===== config.mk =====
export PLATFORM = asap7
export DESIGN_NAME = prio_rr_arb
export DESIGN_NICKNAME = d
export VERILOG_FILES = /design/src/rtl/prio_arb_pkg.sv /design/src/rtl/prio_arb_pick.sv /design/src/rtl/prio_rr_arb.sv
export SDC_FILE = /design/constraint.sdc
export NUM_CORES = 1
export LEC_CHECK = 0
export ABC_AREA = 1
export BUFFER_PORTS_ARGS = -buffer_cell BUFx2_ASAP7_75t_R
export CAP_MARGIN = 0
export CORE_MARGIN = 2.5
export CORE_UTILIZATION = 45
export CORNER = TC
export DETAILED_ROUTE_END_ITERATION = 6
export SYNTH_ARGS = -nofsm -noshare
export SYNTH_HDL_FRONTEND = slang
export SYNTH_HIERARCHICAL = 1
export SYNTH_MINIMUM_KEEP_SIZE = 0
export SYNTH_SLANG_ARGS = --single-unit

===== constraint.sdc =====
# times in ps, capacitances in fF
create_clock -name clk -period 929 [get_ports clk]
set_input_delay 46.45 -clock clk [delete_from_list [all_inputs] [get_ports clk]]
set_output_delay 46.45 -clock clk [all_outputs]
set_load 1 [all_outputs]

===== src/rtl/prio_arb_pkg.sv =====
// rtl/prio_arb_pkg.sv - shared state encoding and parameter defaults for the priority round-robin arbiter
package prio_arb_pkg;

  localparam int DEF_N     = 4;
  localparam int DEF_PW    = 3;
  localparam int DEF_AGE_W = 3;

  typedef enum logic {
    IDLE  = 1'b0,
    GRANT = 1'b1
  } state_e;

endpackage


===== src/rtl/prio_arb_pick.sv =====
// rtl/prio_arb_pick.sv - combinational winner selection by effective priority with round-robin tie break
module prio_arb_pick
  import prio_arb_pkg::*;
#(
  parameter  int N  = DEF_N,
  parameter  int EW = DEF_PW + 1,
  localparam int IW = $clog2(N)
) (
  input  logic [N-1:0]    req,
  input  logic [N*EW-1:0] eprio,
  input  logic [IW-1:0]   ptr,
  output logic [IW-1:0]   winner,
  output logic            found
);

  int            w_idx;
  logic [EW-1:0] w_best;
  logic [EW-1:0] w_cur;

  // Scan upward from ptr; strict '>' keeps the first tied index met in scan order.
  always_comb begin
    winner = '0;
    found  = 1'b0;
    w_best = '0;
    w_cur  = '0;
    w_idx  = 0;
    for (int k = 0; k < N; k++) begin
      w_idx = int'(ptr) + k;
      if (w_idx >= N) begin
        w_idx = w_idx - N;
      end
      w_cur = eprio[w_idx*EW +: EW];
      if (req[w_idx] && (!found || (w_cur > w_best))) begin
        found  = 1'b1;
        w_best = w_cur;
        winner = w_idx[IW-1:0];
      end
    end
  end

endmodule


===== src/rtl/prio_rr_arb.sv =====
// rtl/prio_rr_arb.sv - priority arbiter with aging, round-robin ties and hold-until-release grants
module prio_rr_arb
  import prio_arb_pkg::*;
#(
  parameter  int N     = DEF_N,
  parameter  int PW    = DEF_PW,
  parameter  int AGE_W = DEF_AGE_W,
  localparam int IW    = $clog2(N)
) (
  input  logic            clk,
  input  logic            rst_n,
  input  logic [N-1:0]    req,
  input  logic [N*PW-1:0] prio,
  input  logic            rel,
  output logic [N-1:0]    gnt,
  output logic [IW-1:0]   gnt_id,
  output logic            busy
);

  localparam int                EW        = PW + 1;
  localparam logic [AGE_W-1:0]  AGE_MAX   = '1;
  localparam logic [EW-1:0]     AGED_PRIO = {1'b1, {PW{1'b0}}};
  localparam logic [N-1:0]      ONE_HOT0  = {{(N-1){1'b0}}, 1'b1};

  state_e                  r_state;
  logic [IW-1:0]           r_ptr;
  logic [N-1:0][AGE_W-1:0] r_age;
  logic [N-1:0]            r_gnt;
  logic [IW-1:0]           r_gnt_id;
  logic                    r_busy;

  logic [N*EW-1:0] w_eprio;
  logic [IW-1:0]   w_winner;
  logic            w_found;
  logic            w_release;
  logic            w_arbitrate;
  logic [IW-1:0]   w_next_ptr;

  // A starved requester (age saturated) outranks every programmable priority.
  always_comb begin
    w_eprio = '0;
    for (int i = 0; i < N; i++) begin
      w_eprio[i*EW +: EW] = (r_age[i] == AGE_MAX) ? AGED_PRIO : {1'b0, prio[i*PW +: PW]};
    end
  end

  prio_arb_pick #(
    .N  (N),
    .EW (EW)
  ) u_pick (
    .req    (req),
    .eprio  (w_eprio),
    .ptr    (r_ptr),
    .winner (w_winner),
    .found  (w_found)
  );

  assign w_release   = rel || !req[r_gnt_id];
  assign w_arbitrate = (r_state == IDLE) && w_found;
  assign w_next_ptr  = (w_winner == IW'(N - 1)) ? '0 : w_winner + 1'b1;

  // Grant FSM: arbitrate only from IDLE, so every grant is followed by at least one IDLE cycle.
  always_ff @(posedge clk or negedge rst_n) begin
    if (!rst_n) begin
      r_state  <= IDLE;
      r_gnt    <= '0;
      r_gnt_id <= '0;
      r_busy   <= 1'b0;
      r_ptr    <= '0;
    end else begin
      case (r_state)
        IDLE: begin
          if (w_found) begin
            r_state  <= GRANT;
            r_gnt    <= ONE_HOT0 << w_winner;
            r_gnt_id <= w_winner;
            r_busy   <= 1'b1;
            r_ptr    <= w_next_ptr;
          end
        end
        GRANT: begin
          if (w_release) begin
            r_state <= IDLE;
            r_gnt   <= '0;
            r_busy  <= 1'b0;
          end
        end
        default: begin
          r_state <= IDLE;
          r_gnt   <= '0;
          r_busy  <= 1'b0;
        end
      endcase
    end
  end

  // Age counters move only at arbitration: winner and idle requesters clear, waiting losers count up.
  always_ff @(posedge clk or negedge rst_n) begin
    if (!rst_n) begin
      r_age <= '0;
    end else if (w_arbitrate) begin
      for (int i = 0; i < N; i++) begin
        if (IW'(i) == w_winner) begin
          r_age[i] <= '0;
        end else if (req[i]) begin
          r_age[i] <= (r_age[i] == AGE_MAX) ? AGE_MAX : r_age[i] + 1'b1;
        end else begin
          r_age[i] <= '0;
        end
      end
    end
  end

  assign gnt    = r_gnt;
  assign gnt_id = r_gnt_id;
  assign busy   = r_busy;

endmodule


==> results.txt, run 1 <==
Root buffer selected by CTS - BUFx2_ASAP7_75t_R
Number of unique standard cell types used by synthesis - 29
Area of all placed cells without fillers - 49.3 um2
Highest-count cells in the layout ignoring fill and taps - 61 x NOR2x1_ASAP7_75t_R, 59 x INVx1_ASAP7_75t_R, 55 x NAND2x1_ASAP7_75t_R
Global-route wire length before repair - 1470 um
Initial Utilization - 46.8%
Element type at the critical path end - register
Syn Std Cell Area - 45.4 um2
Largest cells by area after synthesis - DFFASRHQNx1_ASAP7_75t_R 18%, AOI21x1_ASAP7_75t_R 12%, NOR2x1_ASAP7_75t_R 12%, OAI21x1_ASAP7_75t_R 11%, NAND2x1_ASAP7_75t_R 11%
Final worst-path cycle share - 85.3%
Max H-tree Level - 1
Simple-gate area share of the yosys netlist - 36.7%
Startpoint type of the worst setup path - register
Worst path depth - 26
GPL Wtd Cong - 0.549
CTS tree - built
Final slew viol count - 0
Total negative slack for setup checks - 0 ps
Hold-fix buffers, CTS - 0
Number of primary I/O pins - 26
Final hold violation count - 0
Number of buffers added by the clock tree synthesis step - 3
Worst-path maximum fanout - 16
Fin cells - 530
Nets - 478
Ratio of cells with drive above 1 in the final layout - 20.7%
Cell type contributing the most total cell area after synthesis - DFFASRHQNx1_ASAP7_75t_R
Max-cap violations - 0
FF+latch count, synth - 22
Number of instances resized during post-cts repair - 0
Final setup violation count - 0
Sequential area share after synthesis - 18.4%
# Post-CTS Setup Buffers - 0
Warnings from Yosys - 33
DR pass1 iterations - 4
Half-perimeter wire length of the detailed placement result - 790 um
Clock sink count - 22
Crit path time final - 792 ps
Adder-cell share of the synthesized area - 0%
Data required, critical path - 958 ps
Vias in the first global route - 3117
End of the worst register-to-register path - r_age[3]
Transition time at the pin with the least slew margin - 128 ps
Remaining global-route overflow - 0
Data arrival, critical path - 821 ps
Relative slew slack - 60.0%
WL/cell - 1.71 um
Commonest non-fill, non-tap cell in the layout - NOR2x1_ASAP7_75t_R
Synthesized netlist cell count - 420
Antenna viol nets, final - 0
Max incr delay on CP - 72 ps
Layout-stage area growth over the synthesis result - 8.64%
Clock Pin Slew Worst Setup and Hold Paths - 37 ps
Number of I/O port buffers - 25
Cell Rows - 36
Start-to-end type of the worst setup path - reg2reg
Ant. Diodes - 0
Total via count after detailed routing - 3381
Post-DR vias/cell - 6.38
Worst Reg-to-Reg Cells - 26
DRC violations left - 0
Core region area - 97.1 um2
Placed cell count - 526
Share of the synthesized area in compound gates (AO/OA/AOI/OAI) - 33.5%
Area of the die - 226 um2
DP Area - 48.9 um2
Max clock buf depth - 2
XOR/XNOR share of the synthesized area - 0.353%
Clock insertion delay at the later pin of the skew report - 48 ps
Clock Skew - 4.43 ps
Fill cell count - 569
Fraction of post-synthesis cell area in the top cell type by area - 18.4%
Largest family of logic cells by synthesized area - simple AND/OR/NAND/NOR gates
Mean instance size in the synthesized netlist - 0.108 um2
Path type of the worst min-delay path - in2async
Slowest cell on crit path - DFFASRHQNx1_ASAP7_75t_R
Category of cells accounting for the largest share of critical-path delay - simple AND/OR/NAND/NOR gates
Maximum achievable frequency - 1.26 GHz
Global-route usage over all layers - 4.76%
Drt initial violations - 93
Maximum number of pins on one net before global-route repair - 27
Total wirelength of the detailed-routed design - 904 um
R2r setup slk - 137 ps
Vert. Die Dim - 15.0 um
Chip width - 15.0 um
CP bufs+invs - 5
Outcome - finished clean
RSZ-0062 raised after global routing - no
Worst flop-to-flop path startpoint - r_ptr[1]
-- worst max-delay path by stage --
stage | startpoint | to | slack, ps
3_3_place_gp | r_ptr[1] | r_age[9] | 154
4_1_cts | r_ptr[1] | r_age[3] | 139
2_1_floorplan | r_age[0] | r_age[4] | 250
6_report | r_ptr[1] | r_age[3] | 137
5_1_grt | r_ptr[1] | r_age[3] | 100
3_5_place_dp | r_ptr[1] | r_age[3] | 145
-- routing by layer --
layer	vias up	share of wire (%)	routed length, um	track usage (%)
M6	0	0	0	0
M1	1396	-	-	-
M3	118	52	467	10.3
M2	1844	38	348	10.1
M5	0	3.7	33	1.28
M7	-	0	0	0
M4	23	6.0	54	1.10
-- flip-flops by register name, indices dropped and copies added, names as in the netlist --
register  cells
r_ptr         2
busy          1
gnt           4
r_state       1
r_age        12
gnt_id        2
-- synthesized netlist by cell type (all sizes together) --
cell type / n
BUF: 14
INV: 73
NOR2: 63
NOR3: 2
OR3: 8
AOI22: 1
OAI22: 9
OAI21: 44
TIEHI: 1
AND2: 25
AOI21: 46
NAND3: 10
AO21: 17
OR2: 1
OA21: 16
DFFASRHQN: 22
NAND2: 60
AND3: 6
AO22: 1
XOR2: 1
-- logic make-up after synthesis --
kind of cell	count (synthesis)
buffers and inverters	87
DFF	22
and+or+nand+nor	175
AOI/OAI and AO/OA	134
other	1
xor gates and xnor gates	1
-- area by class of cell --
type	instances	area [um2]	share of cell area, %
Clock buffer	4	0.394	0.798
Inverter	73	3.51	7.12
Multi-Input combinational cell	310	32.0	64.9
Sequential cell	22	8.34	16.9
Tap cell	72	2.10	4.26
Tie cell	22	0.962	1.95
Timing Repair Buffer	27	2.00	4.05
-- stage by stage --
step	hold slack [ps]	setup slack, ps	util [%]
finish	3.71	137	50.8
global route	4.38	99.6	50.8
CTS	4.66	139	50.8
detailed placement	56.9	145	50.4
global placement	56.6	154	50.4
floorplan	25.3	250	-
Power of run 1 is left out: the tool's default activity adds up to more than one toggle a clock period on the data nets, which glitch-free logic cannot reach.
==> run 2, diff against run 1 <==
--- a/config.mk
+++ b/config.mk
@@ -11,6 +11,7 @@
 export CORE_MARGIN = 2.5
 export CORE_UTILIZATION = 45
 export CORNER = TC
+export CTS_BUF_LIST = BUFx8_ASAP7_75t_R
 export DETAILED_ROUTE_END_ITERATION = 6
 export SYNTH_ARGS = -nofsm -noshare
 export SYNTH_HDL_FRONTEND = slang
==> run 2 against run 1 <==
Compared with the run above: via count shrank 0.83%; sequential cell count is the same; final area grew 0.62%; utilization grew 0.32 points.
==> results.txt, run 2 (same netlist as run 1, synthesis figures left out) <==
Outcome - finished clean
Chip width - 15.0 um
Ratio of cells with drive above 1 in the final layout - 20.7%
Data arrival, critical path - 814 ps
Clock Pin Slew Worst Setup and Hold Paths - 16 ps
Ant. Diodes - 0
Commonest non-fill, non-tap cell in the layout - NOR2x1_ASAP7_75t_R
Maximum number of pins on one net before global-route repair - 27
DRC violations left - 0
Final worst-path cycle share - 84.9%
GPL Wtd Cong - 0.549
Total via count after detailed routing - 3353
Core region area - 97.1 um2
Most flop-heavy register - r_age
Element type at the critical path end - register
Clock sink count - 22
Relative slew slack - 60.4%
Number of instances resized during post-cts repair - 0
# Post-CTS Setup Buffers - 0
Total wirelength of the detailed-routed design - 908 um
Area of the die - 226 um2
Number of buffers added by the clock tree synthesis step - 3
Category of cells accounting for the largest share of critical-path delay - simple AND/OR/NAND/NOR gates
Slowest cell on crit path - DFFASRHQNx1_ASAP7_75t_R
CP bufs+invs - 3
Half-perimeter wire length of the detailed placement result - 790 um
Maximum achievable frequency - 1.27 GHz
Post-DR vias/cell - 6.33
Cell Rows - 36
Max H-tree Level - 1
Drt initial violations - 55
Max incr delay on CP - 65 ps
Worst-path maximum fanout - 16
Nets - 478
Number of I/O port buffers - 25
Library cell appearing most often on the critical path - AOI21x1_ASAP7_75t_R
DR pass1 iterations - 2
RSZ-0062 raised after global routing - no
Critical-path cell list - INVx1, BUFx3, INVx1, AOI21x1, NOR2x2, NOR2x1, NAND2x1, NAND3x1, OAI21x1, NAND2x2, NOR2x1, AOI21x1, AOI21x1, OAI21x1, NAND3x1, AOI21x1, NOR2x1, NOR2x2, OAI21x1, NAND3x1, NAND2x1, AO21x1, OR3x1, OAI22x1
Number of flip-flops under the largest register name - 12
Crit path time final - 789 ps
Max clock buf depth - 2
Path type of the worst min-delay path - in2async
R2r setup slk - 140 ps
Clock insertion delay at the later pin of the skew report - 45 ps
Start-to-end type of the worst setup path - reg2reg
Startpoint type of the worst setup path - register
Vias in the first global route - 3126
Clock Skew - 1.77 ps
CTS tree - built
Fill cell count - 565
Total negative slack for setup checks - 0 ps
Initial Utilization - 46.8%
Global-route wire length before repair - 1470 um
Data required, critical path - 954 ps
Transition time at the pin with the least slew margin - 127 ps
Number of primary I/O pins - 26
Final slew viol count - 0
Final setup violation count - 0
Highest-count cells in the layout ignoring fill and taps - 61 x NOR2x1_ASAP7_75t_R, 59 x INVx1_ASAP7_75t_R, 55 x NAND2x1_ASAP7_75t_R
Global-route usage over all layers - 4.80%
Layout-stage area growth over the synthesis result - 9.31%
Hold-fix buffers, CTS - 0
WL/cell - 1.71 um
Vert. Die Dim - 15.0 um
Remaining global-route overflow - 0
Antenna viol nets, final - 0
Max-cap violations - 0
Final hold violation count - 0
Root buffer selected by CTS - BUFx8_ASAP7_75t_R
-- run 2: cell count changes in the layout (fill, tap and decap cells not counted) --
cell | before | now
BUFx2_ASAP7_75t_R | 28 | 25
BUFx8_ASAP7_75t_R | 1 | 4
-- run 2: per-stage QoR --
step           std cells  util (%)  setup WS [ps]  cell area [um2]  hold slack, ps
2_1_floorplan        441         -            250             46.3            25.3
3_3_place_gp         526      50.4            154             48.9            56.6
3_5_place_dp         526      50.4            145             48.9            56.9
4_1_cts              530      51.1            143             49.6            13.8
5_1_grt              530      51.1            105             49.6            14.7
6_report             530      51.1            140             49.6            12.4
-- run 2: per-layer routing --
layer	global-route usage [%]	up-vias	routed length, um
M1	-	1396	-
M2	10.1	1827	351
M3	10.3	107	468
M4	1.16	23	52
M5	1.49	0	35
M6	0	0	0
M7	0	-	0
-- run 2: final cells by class --
class                           count  area, um2  share of cell area (%)
Clock buffer                        4      0.700                    1.41
Inverter                           73       3.51                    7.08
Multi-Input combinational cell    310       32.0                    64.5
Sequential cell                    22       8.34                    16.8
Tap cell                           72       2.10                    4.23
Tie cell                           22      0.962                    1.94
Timing Repair Buffer               27       2.00                    4.02
-- run 2: final timing paths --
path,to,start,cells after the start
worst max-delay path,r_age[9],r_ptr[1],24
worst min-delay path,r_age[10],rst_n,1
worst max register to register,r_age[9],r_ptr[1],24
worst min register to register,gnt[0],gnt[0],1
max in group asynchronous,gnt_id[1],rst_n,1
min in group clk,r_age[2],req[0],3
Power of run 2 is left out for the same reason.
==> run 3, diff against run 2 <==
==> constraint.sdc (replaced) <==
# times in ps, capacitances in fF
create_clock -name clk -period 730 [get_ports clk]
set_input_delay 36.5 -clock clk [delete_from_list [all_inputs] [get_ports clk]]
set_output_delay 36.5 -clock clk [all_outputs]
set_load 1 [all_outputs]
==> run 3 against run 2 <==
Compared with the run above: routed wire length grew 0.33%; non-clock buffer count grew 24; critical path depth rose by 4; via count up 3.5%; global-route usage increased by 0.066 points; utilization is 2.6 points higher; critical path type unchanged; clock skew increased by 0.23 ps; final area rose by 5.1%; first-iteration DRC count fell by 31%; maximum frequency is 13% higher.
==> results.txt, run 3 (same netlist as run 1, synthesis figures left out) <==
Transition time at the pin with the least slew margin - 115 ps
Max clock buf depth - 2
Chip width - 15.0 um
Remaining global-route overflow - 0
Total wirelength of the detailed-routed design - 911 um
M2 demand-to-capacity share in global routing - 10.6%
Max H-tree Level - 1
Final hold violation count - 0
Outcome - finished clean
Crit path time final - 697 ps
Highest-count cells in the layout ignoring fill and taps - 59 x NOR2x1_ASAP7_75t_R, 58 x INVx1_ASAP7_75t_R, 50 x NAND2x1_ASAP7_75t_R
Area of the die - 226 um2
Ratio of cells with drive above 1 in the final layout - 26.3%
DR pass1 iterations - 2
Data arrival, critical path - 723 ps
Category of cells accounting for the largest share of critical-path delay - compound AO/OA/AOI/OAI gates
Fin cells - 554
Startpoint type of the worst setup path - register
Fill cell count - 568
Most flop-heavy register - r_age
Final worst-path cycle share - 95.5%
Clock Pin Slew Worst Setup and Hold Paths - 17 ps
CP bufs+invs - 6
Clock sink count - 22
Post-DR vias/cell - 6.26
Ant. Diodes - 0
DRC violations left - 0
Layout-stage area growth over the synthesis result - 14.8%
Start-to-end type of the worst setup path - reg2reg
Number of flip-flops under the largest register name - 12
Peak-usage layer in the global routing report - M2
Global-route wire length before repair - 1510 um
Final setup violation count - 0
Vias in the first global route - 3285
Number of primary I/O pins - 26
Slowest cell on crit path - DFFASRHQNx1_ASAP7_75t_R
CTS tree - built
Library cell appearing most often on the critical path - OAI21x1_ASAP7_75t_R
Worst path depth - 28
Maximum achievable frequency - 1.44 GHz
GR M3 Demand/Resource - 10.3%
Max-cap violations - 0
Half-perimeter wire length of the detailed placement result - 789 um
Clock Skew - 2.01 ps
Antenna viol nets, final - 0
Core region area - 97.1 um2
Crit path setup slack, layout - 33.1 ps
Hold-fix buffers, CTS - 0
Global-route usage over all layers - 4.87%
Root buffer selected by CTS - BUFx8_ASAP7_75t_R
Initial Utilization - 46.8%
Final slew viol count - 0
Vert. Die Dim - 15.0 um
Relative slew slack - 64.1%
Total via count after detailed routing - 3470
Nets - 502
Path type of the worst min-delay path - in2async
Worst-path maximum fanout - 7
Data required, critical path - 756 ps
Placed cell count - 536
Element type at the critical path end - register
Number of I/O port buffers - 25
Maximum number of pins on one net before global-route repair - 23
M4 global-route usage - 1.23%
Clock insertion delay at the later pin of the skew report - 46 ps
Max incr delay on CP - 65 ps
Commonest non-fill, non-tap cell in the layout - NOR2x1_ASAP7_75t_R
Cell Rows - 36
GPL Wtd Cong - 0.545
WL/cell - 1.64 um
Worst Reg-to-Reg Cells - 28
Number of buffers added by the clock tree synthesis step - 3
Drt initial violations - 38
Post-placement setup slack - 0.0431 ps
[run 3: final cells by class]
cell class                 instances  area [um2]  share of cell area, %
multi-input combinational        310        32.4                   62.2
tap                               72        2.10                   4.03
tie                               22       0.962                   1.85
clock buffer                       3       0.525                   1.01
inverter                          73        3.53                   6.77
clock inverter                     1      0.0729                  0.140
sequential                        22        8.34                   16.0
timing repair buffer              51        4.18                   8.03
[run 3: worst paths after layout]
| kind | end | startpoint | slack (ps) |
|---|---|---|---|
| max | r_age[3] | r_age[4] | 33 |
| min | r_age[11] | rst_n | 2 |
| max reg2reg | r_age[3] | r_age[4] | 33 |
| min reg2reg | gnt[0] | gnt[0] | 56 |
| max in group asynchronous | r_ptr[1] | rst_n | 707 |
| min in group clk | r_age[2] | req[0] | 20 |
[run 3: worst register-to-register path, delay by kind of cell, from the launching register on]
kind	cells	stage delay, ps
compound gates	14	298
buf+inv	6	115
flops	1	65
simple gates	8	199
[run 3: through the flow]
stage | util [%] | hold slack (ps) | TNS, ps | cell area [um2]
6_report | 53.7 | 2.21 | 0 | 52.1
5_1_grt | 53.7 | 3.38 | -3.26 | 52.1
4_1_cts | 52.1 | 3.21 | 0 | 50.5
3_5_place_dp | 51.4 | 54.7 | 0 | 49.9
3_3_place_gp | 51.4 | 54.6 | 0 | 49.9
2_1_floorplan | - | 15.3 | 0 | 46.3
[run 3: per-layer routing]
metal | routed length [um] | vias up
M4 | 62 | 22
M7 | 0 | -
M3 | 466 | 132
M1 | - | 1444
M6 | 0 | 0
M2 | 353 | 1872
M5 | 27 | 0
[run 3: repair_timing]
item                       CTS  global route
resized for setup            0             9
pin swaps                    0            19
setup endpoints to repair    2            12
setup buffers                1            13
Power of run 3 is left out for the same reason.
